[src/rtl/fetch_mem_arbiter.sv]
// Shares one memory port between instruction refills (I) and data accesses (D).
// Optional watchdog in BUSY is enabled by defining FETCH_MEM_ARB_TIMEOUT_EN.
module fetch_mem_arbiter #(
  parameter int AW             = 32,
  parameter int DW             = 32,
  parameter int TIMEOUT_CYCLES = 255
) (
  input  logic          clk,
  input  logic          rst,
  input  logic          i_req,
  input  logic [AW-1:0] i_addr,
  output logic          i_done,
  output logic [DW-1:0] i_rdata,
  input  logic          d_req,
  input  logic          d_we,
  input  logic [AW-1:0] d_addr,
  input  logic [DW-1:0] d_wdata,
  output logic          d_done,
  output logic [DW-1:0] d_rdata,
  output logic [1:0]    fe_ctr,
  output logic          mem_req,
  output logic          mem_we,
  output logic [AW-1:0] mem_addr,
  output logic [DW-1:0] mem_wdata,
  input  logic          mem_ack,
  input  logic [DW-1:0] mem_rdata,
  output logic          err,
  output logic [1:0]    dbg_state
);

  // Memory handshake: mem_req rises with address/controls and all of them
  // stay frozen until mem_ack is sampled high; mem_ack outside BUSY is ignored.
  localparam logic [1:0] IDLE = 2'd0;
  localparam logic [1:0] BUSY = 2'd1;
  localparam logic [1:0] DONE = 2'd2;

  logic [1:0] state;
  logic       last;    // 1 = data side won the previous grant
  logic       owner;   // 1 = data side owns the current transaction
  logic       grant_d;
  logic       finish;
  logic       timeout;
  logic       i_finish;

`ifdef FETCH_MEM_ARB_TIMEOUT_EN
  localparam int CW = ($clog2(TIMEOUT_CYCLES + 1) > 8) ? $clog2(TIMEOUT_CYCLES + 1) : 8;
  logic [CW-1:0] cnt;

  always_ff @(posedge clk) begin
    if (rst || state != BUSY) cnt <= '0;
    else if (!mem_ack)        cnt <= cnt + CW'(1);
  end

  // Fires on the BUSY cycle that would make the un-acked count reach the limit.
  assign timeout = (state == BUSY) && !mem_ack && ((cnt + CW'(1)) == CW'(TIMEOUT_CYCLES));
`else
  localparam int timeout_unused = TIMEOUT_CYCLES;
  assign timeout = 1'b0;
`endif

  // Ties go to whoever did not win last; a lone requester always wins.
  assign grant_d   = d_req && (!i_req || !last);
  assign finish    = (state == BUSY) && (mem_ack || timeout);
  assign i_finish  = finish && !owner;
  assign dbg_state = state;

  always_ff @(posedge clk) begin
    if (rst) begin
      state     <= IDLE;
      last      <= 1'b1;
      owner     <= 1'b0;
      mem_req   <= 1'b0;
      mem_we    <= 1'b0;
      mem_addr  <= '0;
      mem_wdata <= '0;
      i_done    <= 1'b0;
      d_done    <= 1'b0;
      i_rdata   <= '0;
      d_rdata   <= '0;
      err       <= 1'b0;
      fe_ctr    <= 2'b00;
    end else begin
      i_done <= i_finish;
      d_done <= finish && owner;
      err    <= finish && timeout;
      fe_ctr <= (i_req && !i_finish) ? 2'b10 : 2'b00;
      case (state)
        IDLE: begin
          if (i_req || d_req) begin
            state     <= BUSY;
            owner     <= grant_d;
            last      <= grant_d;
            mem_req   <= 1'b1;
            mem_we    <= grant_d && d_we;
            mem_addr  <= grant_d ? d_addr : i_addr;
            mem_wdata <= grant_d ? d_wdata : '0;
          end
        end
        BUSY: begin
          if (finish) begin
            mem_req <= 1'b0;
            state   <= DONE;
            if (owner) d_rdata <= timeout ? '0 : mem_rdata;
            else       i_rdata <= timeout ? '0 : mem_rdata;
          end
        end
        DONE:    state <= IDLE;
        default: state <= IDLE;
      endcase
    end
  end

endmodule

[config.mk]
export PLATFORM = ihp-sg13g2
export DESIGN_NAME = fetch_mem_arbiter
export DESIGN_NICKNAME = d
export VERILOG_FILES = /design/src/rtl/fetch_mem_arbiter.sv
export SDC_FILE = /design/constraint.sdc
export NUM_CORES = 1
export LEC_CHECK = 0
export ABC_CLOCK_PERIOD_IN_PS = 850
export BUFFER_PORTS_ARGS = -buffer_cell sg13g2_buf_2
export CAP_MARGIN = 20
export CORE_ASPECT_RATIO = 1.2
export CORE_MARGIN = 22
export CORE_UTILIZATION = 46
export CTS_BUF_LIST = sg13g2_buf_16
export DETAILED_ROUTE_END_ITERATION = 10
export PLACE_DENSITY = 0.78
export SKIP_LAST_GASP = 1
export SLEW_MARGIN = 20
export SYNTH_ARGS = -nofsm -noshare
export SYNTH_HDL_FRONTEND = slang
export SYNTH_SLANG_ARGS = --single-unit
[constraint.sdc]
create_clock -name clk -period 0.85 [get_ports clk]
set_input_delay 0.17 -clock clk [delete_from_list [all_inputs] [get_ports clk]]
set_output_delay 0.17 -clock clk [all_outputs]
set_load 0.01 [all_outputs]
==> impl_metrics.csv, run 1 <==
group,metric,value,unit
timing,relSlewSlack,0.929,
power,seq_power_share,0.403,
floorplanning,dieHeight,224,um
power,p_sw_frac,0.180,
flow_run,maxCapViolCount,0,
critical_path,r2r.worst_path.cells,7,
timing,tightest_slew,0.179,ns
grt,grt_max_degree,17,
clocking,cts-htree-levels,5,
synthesis,seq_area_frac_synth,0.538,
grt,grt_pass1_wl,53400,um
floorplanning,die-area,0.0436,sq mm
drt,top_layer_used,"Metal4",
power,p_leak,630,nW
placed_design,placed_area,0.0170,sq mm
critical_path,worstReg2RegEnd,"mem_addr[24]$_SDFFE_PP0P_",
synthesis,ys.flop_type,"dfrbpq_1",
timing,drv_slew,0,
clocking,cts_tree,"done",
worst_hold_path,hold_depth,3,
timing,rsz0062_at_grt,"yes",
power,p_int,19.0,mW
timing,drv_fanout,1,
synthesis,ys_warn_count,1,
power,power.density,1140,mW/mm^2
timing,worst_slack,-0.219,ns
final_layout,nets,1348,
floorplanning,die_w,194,um
drt,dr.pass1.iters,4,
drt,first_iter_violations,514,
synthesis,syn_inst,661,
power,clkPwrFrac,0.487,
critical_path,crit_fanout,8,
final_layout,layout_common_cells,"buf_2, tiehi, dfrbpq_1",
clocking,cts_hold_buf,0,
timing,period_share,1.26,
timing,finalSetupTns,-19.22,ns
clocking,cts_buffers,49,
critical_path,regToRegStartpoint,"dbg_state[0]$_SDFFE_PP0P_",
placed_design,place_ws,-0.335,ns
clocking,clk_latency,0.29,ns
drt,wl_per_cell,30.2,um
placed_design,hpwl,27400,um
synthesis,postSynthAreaPerCell,18.9,sq um
power,p_switching,4.15,mW
drt,wl_metal2,20400,um
critical_path,worstPathRequired,1.00,ns
drt,wl_metal3,14800,um
clocking,clock_sinks,137,
power,power,23.1,mW
drt,wl,36800,um
status,status,"complete, but fails checks",
floorplanning,start_util,0.468,
clocking,clockBufferDepth,3,
timing,fmax,936,MHz
worst_hold_path,hold_end,"mem_wdata[21]$_SDFFE_PP0P_",
drt,dr_wl_metal4,1600,um
drt,drc_errors,0,
drt,dr_total_vias,7011,
drt,vias_per_cell,5.74,
clocking,path_clk_slew,0.02,ns
grt,antenna_found_initial,0,
floorplanning,ios,271,
final_layout,layoutNonFillerInstCount,1221,
critical_path,crit_arrival,1.22,ns
placed_design,dp_cells,1140,
drt,ant_nets,0,
status,violations,"fanout limit, setup timing",
grt,grt_pass1_vias,7073,
final_layout,insertedDiodeCount,0,
final_layout,fin_area,0.0203,sq mm
critical_path,start_kind,"flop",
timing,hold_ws,0.0675,ns
floorplanning,well_tap_count,0,
clocking,cts-root-buf,"buf_16",
synthesis,ys_seq_elements,137,
timing,period_minus_slack,1.07,ns
grt,grt-ovfl-total,0,
final_layout,fin_util,0.760,
final_layout,drive_gt1_frac,0.368,
floorplanning,rows,47,
synthesis,synthesis.area,0.0125,sq mm
grt,track_usage,0.110,
synthesis,ys_types,28,
timing,skew,0.00941,ns
timing,setup_viol,134,
worst_hold_path,hold_class,"in -> reg",
critical_path,rrSetupSlack,-0.22,ns
final_layout,syn_to_final_growth,62.5,%
placed_design,place_congestion,0.580,
floorplanning,core,0.0267,sq mm
critical_path,path_class,"reg -> reg",
worst_hold_path,hold_path.startpoint,"d_wdata[21]",
power,power.ir.vdd_worst,0.0150,V
power,pwr-share-comb,0.110,
placed_design,io_buffers,268,
timing,hold_viol,0,
critical_path,end_kind,"flop",
final_layout,final_common_cell,"buf_2",
power groups by stage:
stage	clock (mW)	sequential (mW)	combinational [mW]
2_1_floorplan	0	9.42	0.999
3_3_place_gp	0	9.36	2.02
3_5_place_dp	0	9.37	2.06
4_1_cts	11.3	9.32	2.33
5_1_grt	11.6	9.35	2.72
6_report	11.2	9.32	2.54
synth_stat cells, types with 2 or more instances:
| cell type | number | share of area |
|---|---|---|
| dfrbpq_1 | 137 | 0.54 |
| nor2b_1 | 97 | 0.071 |
| o21ai_1 | 67 | 0.049 |
| a221oi_1 | 64 | 0.074 |
| mux2_1 | 64 | 0.093 |
| buf_1 | 38 | 0.022 |
| a21oi_1 | 36 | 0.026 |
| and2_1 | 33 | 0.024 |
| inv_1 | 33 | 0.014 |
| nand4_1 | 33 | 0.029 |
| buf_2 | 20 | 0.015 |
| buf_8 | 9 | 0.017 |
| buf_4 | 8 | 0.0093 |
| nor2_1 | 4 | 0.0023 |
| nor3_1 | 3 | 0.0022 |
| nand2b_1 | 2 | 0.0015 |
| nand3b_1 | 2 | 0.0020 |
cell type report:
type / instances / area, sq um
flip-flops and latches: 137 / 6720
tie cells: 139 / 1010
clock inverters: 9 / 49.0
clock buffers: 49 / 2220
repair buffers: 441 / 5330
inverters: 35 / 198
fillers: 1001 / 6410
multi-input cells: 411 / 4760
worst max-delay path: stages (launching register included):
cell and delay [ns]:
dfrbpq_2 0.19, buf_8 0.08, or2_2 0.17, buf_8 0.12, buf_16 0.08, buf_16 0.07
a221oi_1 0.10, a221oi_1 0.11
worst max path at each step:
stage	start	to	slack [ns]	cells past startpoint
5_1_grt	dbg_state[0]$_SDFFE_PP0P_	mem_addr[28]$_SDFFE_PP0P_	-0.26	7
3_5_place_dp	dbg_state[0]$_SDFFE_PP0P_	mem_addr[28]$_SDFFE_PP0P_	-0.34	7
6_report	dbg_state[0]$_SDFFE_PP0P_	mem_addr[24]$_SDFFE_PP0P_	-0.22	7
3_3_place_gp	dbg_state[1]$_SDFFE_PP0P_	mem_wdata[16]$_SDFFE_PP0P_	-0.17	5
2_1_floorplan	dbg_state[1]$_SDFFE_PP0P_	d_rdata[10]$_SDFFE_PP0P_	-0.09	5
4_1_cts	dbg_state[0]$_SDFFE_PP0P_	mem_addr[28]$_SDFFE_PP0P_	-0.17	7
flip-flops by register name (all words and copies together), names as in the netlist, 2 cells and up:
signal     cells
d_rdata       32
mem_wdata     32
i_rdata       32
dbg_state      2
mem_addr      32
timing repair:
action	in CTS	in global routing
pin swaps	67	64
gates resized for setup	53	42
setup buffers	18	12
setup endpoints to repair	131	134
metal layers:
layer   GRT usage  vias up
Metal5          0        -
Metal4    0.00351        0
Metal3      0.158      265
Metal2      0.291     3291
Metal1          -     3455
cell families (layout without fill, tap and decap cells):
| logic type | count (synthesis) | count (layout) | synth area share |
|---|---|---|---|
| other | 2 | 139 | 0.00116 |
| flip-flops | 137 | 137 | 0.538 |
| buffers and inverters | 111 | 534 | 0.0824 |
| multiplexers | 64 | 64 | 0.0931 |
| AO/OA/AOI/OAI | 167 | 167 | 0.149 |
| AND/OR/NAND/NOR | 180 | 180 | 0.136 |
No activity file was read; power rests on OpenSTA's default activity.
==> run 2: changes to the inputs <==
GPL_TIMING_DRIVEN = 0   (was not set)
==> run 2 against run 1 <==
- the run still ends with fanout limit, setup timing unresolved
- cell area rose by 3.5%
- flip-flop and latch count unchanged
- via count is 1.4% higher
- core utilization up 2.7 points
- sequential power is essentially flat
- critical path type unchanged
- largest cell class unchanged
- highest routed layer is now Metal5
==> impl_metrics.csv, run 2 (synthesis results as in run 1) <==
group,metric,value,unit
power,p_switching,4.22,mW
final_layout,fillers,956,
drt,drc_errors,0,
final_layout,layoutNonFillerInstCount,1237,
grt,grt_pass1_wl,55800,um
timing,hold_viol,0,
grt,grt_pass1_vias,7227,
power,pwr-share-comb,0.123,
clocking,cts-htree-levels,5,
critical_path,r2r.worst_path.cells,8,
timing,hold_ws,0.0696,ns
critical_path,crit_arrival,1.24,ns
floorplanning,rows,47,
timing,worst_slack,-0.271,ns
timing,period_minus_slack,1.12,ns
status,status,"complete, but fails checks",
power,p_leak,602,nW
placed_design,place_congestion,0.572,
floorplanning,core,0.0267,sq mm
floorplanning,well_tap_count,0,
grt,grt_max_degree,17,
worst_hold_path,hold_depth,3,
critical_path,crit_fanout,8,
final_layout,layout_common_cells,"buf_2, tiehi, dfrbpq_1",
power,p_sw_frac,0.180,
drt,dr.pass1.iters,4,
timing,drv_fanout,1,
drt,ant_nets,0,
flow_run,maxCapViolCount,0,
clocking,clock_sinks,137,
critical_path,start_kind,"flop",
floorplanning,ios,271,
critical_path,path_class,"reg -> reg",
clocking,cts_tree,"done",
final_layout,drive_gt1_frac,0.357,
status,violations,"fanout limit, setup timing",
final_layout,insertedDiodeCount,0,
drt,first_iter_violations,448,
power,seq_power_share,0.397,
final_layout,final_common_cell,"buf_2",
timing,rsz0062_at_grt,"yes",
timing,setup_viol,138,
timing,skew,0.00902,ns
worst_hold_path,hold_class,"in -> reg",
drt,dr_total_vias,7111,
placed_design,place_ws,-0.731,ns
grt,antenna_found_initial,0,
grt,grt-ovfl-total,0,
power,p_int,19.2,mW
floorplanning,start_util,0.468,
clocking,clockBufferDepth,3,
placed_design,hpwl,28500,um
placed_design,placed_area,0.0164,sq mm
critical_path,end_kind,"flop",
final_layout,fin_area,0.0210,sq mm
clocking,cts-root-buf,"buf_16",
timing,relSlewSlack,0.906,
timing,fmax,892,MHz
drt,vias_per_cell,5.75,
timing,drv_slew,0,
grt,track_usage,0.115,
timing,period_share,1.32,
drt,wl,38300,um
floorplanning,dieHeight,224,um
clocking,clk_latency,0.29,ns
final_layout,syn_to_final_growth,68.2,%
power,power.density,1120,mW/mm^2
drt,wl_per_cell,31.0,um
final_layout,nets,1363,
floorplanning,die-area,0.0436,sq mm
power,clkPwrFrac,0.479,
placed_design,dp_cells,1132,
power,power.ir.vdd_worst,0.0226,V
placed_design,io_buffers,266,
floorplanning,die_w,194,um
timing,tightest_slew,0.235,ns
critical_path,worstPathRequired,0.97,ns
power,power,23.5,mW
clocking,cts_buffers,49,
clocking,path_clk_slew,0.02,ns
## run 2: cell count changes in the layout (fill, tap and decap cells not counted), sizes merged
cell,previous run,this run
buf,490,505
inv,44,45
## run 2: area by class of cell
type	instances	area (sq um)	share of cell area
plain buffers	72	1220	0.0581
clock buffers	49	2220	0.106
clock inverters	10	54.4	0.00259
inverters	35	198	0.00942
multi-input cells	411	4780	0.228
flip-flops and latches	137	6720	0.320
tie cells	139	1010	0.0481
repair buffers	384	4790	0.228
## run 2: critical path, stage by stage (launching register included)
cell      delay, ns
dfrbpq_2       0.19
buf_1          0.08
nor2_2         0.07
buf_8          0.08
nand2b_1       0.09
buf_8          0.12
buf_16         0.08
buf_16         0.07
a221oi_1       0.17
## run 2: worst paths after layout
kind | slack, ns | from | end
max | -0.27 | dbg_state[1]$_SDFFE_PP0P_ | mem_addr[6]$_SDFFE_PP0P_
min | 0.07 | i_addr[14] | mem_addr[14]$_SDFFE_PP0P_
max reg2reg | -0.27 | dbg_state[1]$_SDFFE_PP0P_ | mem_addr[6]$_SDFFE_PP0P_
min reg2reg | 0.30 | mem_wdata[8]$_SDFFE_PP0P_ | mem_wdata[8]$_SDFFE_PP0P_
## run 2: timing repair
item | 4_1_cts | 5_1_grt
endpoints found under the setup margin | 133 | 138
hold buffers | 0 | 0
setup buffers | 39 | 17
pin swaps | 82 | 37
resized for setup | 157 | 50
endpoints found under the hold margin | 0 | 0
## run 2: power groups by stage
stage / Sequential (mW) / Clock (mW) / Combinational (mW)
floorplan: 9.42 / 0 / 0.999
global placement: 9.35 / 0 / 1.80
detailed placement: 9.37 / 0 / 1.93
CTS: 9.31 / 11.3 / 2.64
global route: 9.34 / 11.6 / 3.09
finish: 9.32 / 11.2 / 2.89
## run 2: layer usage
| metal | vias to the layer above | GRT usage | wire, um |
|---|---|---|---|
| Metal1 | 3478 | - | - |
| Metal2 | 3344 | 0.304 | 20500 |
| Metal3 | 287 | 0.166 | 15800 |
| Metal4 | 2 | 0.00421 | 1940 |
| Metal5 | - | 0 | 5 |
## run 2: metrics by stage
step / TNS [ns] / utilization
floorplan: -4.64 / -
global placement: -18.98 / 0.597
detailed placement: -55.29 / 0.616
CTS: -20.56 / 0.764
global route: -32.50 / 0.786
finish: -25.22 / 0.786
==> run 3: changes to the inputs <==
CORE_UTILIZATION = 47   (was 46)
CTS_BUF_LIST = sg13g2_buf_4 sg13g2_buf_8   (was sg13g2_buf_16)
PLACE_DENSITY = 0.79   (was 0.78)
==> run 3 against run 2 <==
- the run still ends with fanout limit, setup timing unresolved
- critical path depth is 2 higher
- maximum frequency about the same
- cell area shrank 5.5%
- total power shrank 21%
- cell count fell by 0.73%
- clock skew about the same
- count of clock-buffer cells in the layout is the same
- sequential power hardly changed
- wire length rose by 1.3%
- register-to-register slack hardly changed
- largest cell class unchanged
- highest routed layer unchanged
==> impl_metrics.csv, run 3 (synthesis results as in run 1) <==
group,metric,value,unit
status,status,"complete, but fails checks",
status,violations,"fanout limit, setup timing",
floorplanning,rows,47,
timing,period_share,1.32,
grt,grt_max_degree,17,
worst_hold_path,hold_depth,3,
placed_design,place_ws,-0.708,ns
power,p_sw_frac,0.189,
grt,gr-usage-metal3,0.164,
drt,ant_nets,0,
grt,grtUsagemetal2,0.305,
placed_design,hpwl,28700,um
placed_design,io_buffers,266,
floorplanning,ios,271,
worst_hold_path,hold_class,"in -> reg",
worst_hold_path,hold_path.startpoint,"d_wdata[26]",
flow_run,maxCapViolCount,0,
power,pwr-share-comb,0.156,
floorplanning,die_w,193,um
critical_path,crit_fanout,8,
floorplanning,well_tap_count,0,
drt,dr_total_vias,7103,
critical_path,rrSetupSlack,-0.27,ns
drt,wl,38800,um
final_layout,nets,1354,
clocking,clockBufferDepth,3,
power,power.ir.vdd_worst,0.0295,V
critical_path,crit_arrival,1.29,ns
grt,grt_pass1_wl,54200,um
power,clkPwrFrac,0.344,
critical_path,start_kind,"flop",
critical_path,r2r.worst_path.cells,10,
critical_path,end_kind,"flop",
final_layout,fin_area,0.0198,sq mm
clocking,cts_hold_buf,0,
power,power.density,937,mW/mm^2
final_layout,drive_gt1_frac,0.356,
final_layout,syn_to_final_growth,58.9,%
drt,first_iter_violations,520,
final_layout,final_common_cell,"buf_2",
clocking,cts_tree,"done",
grt,metal4_usage,0.0132,
drt,vias_per_cell,5.78,
grt,grt_pass1_vias,7129,
timing,period_minus_slack,1.12,ns
critical_path,worstPathRequired,1.02,ns
timing,setup_viol,136,
power,seq_power_share,0.501,
critical_path,worstReg2RegEnd,"mem_wdata[5]$_SDFFE_PP0P_",
timing,worst_slack,-0.270,ns
final_layout,fillers,1067,
grt,grt-ovfl-total,0,
power,p_leak,611,nW
clocking,clock_sinks,137,
critical_path,regToRegStartpoint,"dbg_state[1]$_SDFFE_PP0P_",
timing,drv_slew,0,
final_layout,regArea,0.00672,sq mm
power,p_int,15.1,mW
clocking,cts-root-buf,"buf_8",
clocking,clk_latency,0.30,ns
clocking,cts_buffers,49,
drt,wl_per_cell,31.6,um
timing,fmax,893,MHz
floorplanning,start_util,0.474,
grt,track_usage,0.116,
power,power,18.6,mW
power,p_switching,3.52,mW
drt,drc_errors,0,
timing,relSlewSlack,0.904,
worst_hold_path,hold_end,"mem_wdata[26]$_SDFFE_PP0P_",
placed_design,placed_area,0.0164,sq mm
timing,rsz0062_at_grt,"yes",
floorplanning,core,0.0264,sq mm
clocking,path_clk_slew,0.03,ns
grt,antenna_found_initial,0,
final_layout,fin_util,0.753,
timing,skew,0.00871,ns
grt,busiest_layer,"Metal2",
final_layout,insertedDiodeCount,0,
clocking,cts-htree-levels,5,
final_layout,multi_input_area,0.00478,sq mm
placed_design,place_congestion,0.593,
floorplanning,dieHeight,223,um
drt,dr.pass1.iters,4,
timing,drv_fanout,1,
timing,hold_viol,0,
timing,tightest_slew,0.241,ns
critical_path,path_class,"reg -> reg",
floorplanning,die-area,0.0429,sq mm
final_layout,layout_common_cells,"buf_2, tiehi, dfrbpq_1",
-- run 3: how the worst max path moves through the flow --
stage	end	startpoint	depth (start not counted)
3_3_place_gp	d_rdata[15]$_SDFFE_PP0P_	mem_ack	6
2_1_floorplan	d_rdata[10]$_SDFFE_PP0P_	dbg_state[1]$_SDFFE_PP0P_	5
5_1_grt	mem_addr[4]$_SDFFE_PP0P_	dbg_state[1]$_SDFFE_PP0P_	8
4_1_cts	i_rdata[25]$_SDFFE_PP0P_	dbg_state[0]$_SDFFE_PP0P_	8
3_5_place_dp	i_rdata[25]$_SDFFE_PP0P_	mem_ack	9
6_report	mem_wdata[5]$_SDFFE_PP0P_	dbg_state[1]$_SDFFE_PP0P_	10
-- run 3: metrics by stage --
step / setup TNS [ns] / hold slack [ns] / std cells
floorplan: -4.64 / 0.264 / 798
global placement: -17.74 / 0.291 / 1064
detailed placement: -52.65 / 0.292 / 1132
CTS: -20.21 / 0.0303 / 1217
global route: -33.29 / 0.0239 / 1228
finish: -26.85 / 0.0540 / 1228
-- run 3: layout make-up --
class / count / share of cell area
clock buffers: 49 / 0.0583
plain buffers: 73 / 0.0637
tie cells: 139 / 0.0509
repair buffers: 374 / 0.235
clock inverters: 10 / 0.00274
inverters: 35 / 0.00997
flip-flops and latches: 137 / 0.339
multi-input cells: 411 / 0.241
-- run 3: what timing repair did --
item,CTS,global route
pin swaps,71,61
setup buffers,29,15
gates resized for setup,148,60
cloned,0,0
endpoints found under the setup margin,133,139
-- run 3: layer usage --
metal,wire length (um),part of all wire,up-vias
Metal2,20800,0.54,3307
Metal5,46,0.0012,-
Metal1,-,-,3470
Metal4,2460,0.063,4
Metal3,15500,0.40,322
-- run 3: worst max-delay path, stage by stage (launching register included) --
cell and delay (ns):
dfrbpq_2 0.19, buf_2 0.08, nor2_2 0.06, buf_8 0.08, buf_2 0.08, buf_8 0.07, buf_8 0.07, buf_16 0.07
buf_16 0.06, nand4_1 0.12, a21oi_1 0.11
-- run 3: power groups by stage --
stage,sequential (mW),combinational (mW),clock [mW]
detailed placement,9.37,1.93,0
CTS,9.30,2.54,6.40
finish,9.31,2.89,6.39
global placement,9.36,1.80,0
global route,9.33,3.07,6.74
floorplan,9.42,0.999,0
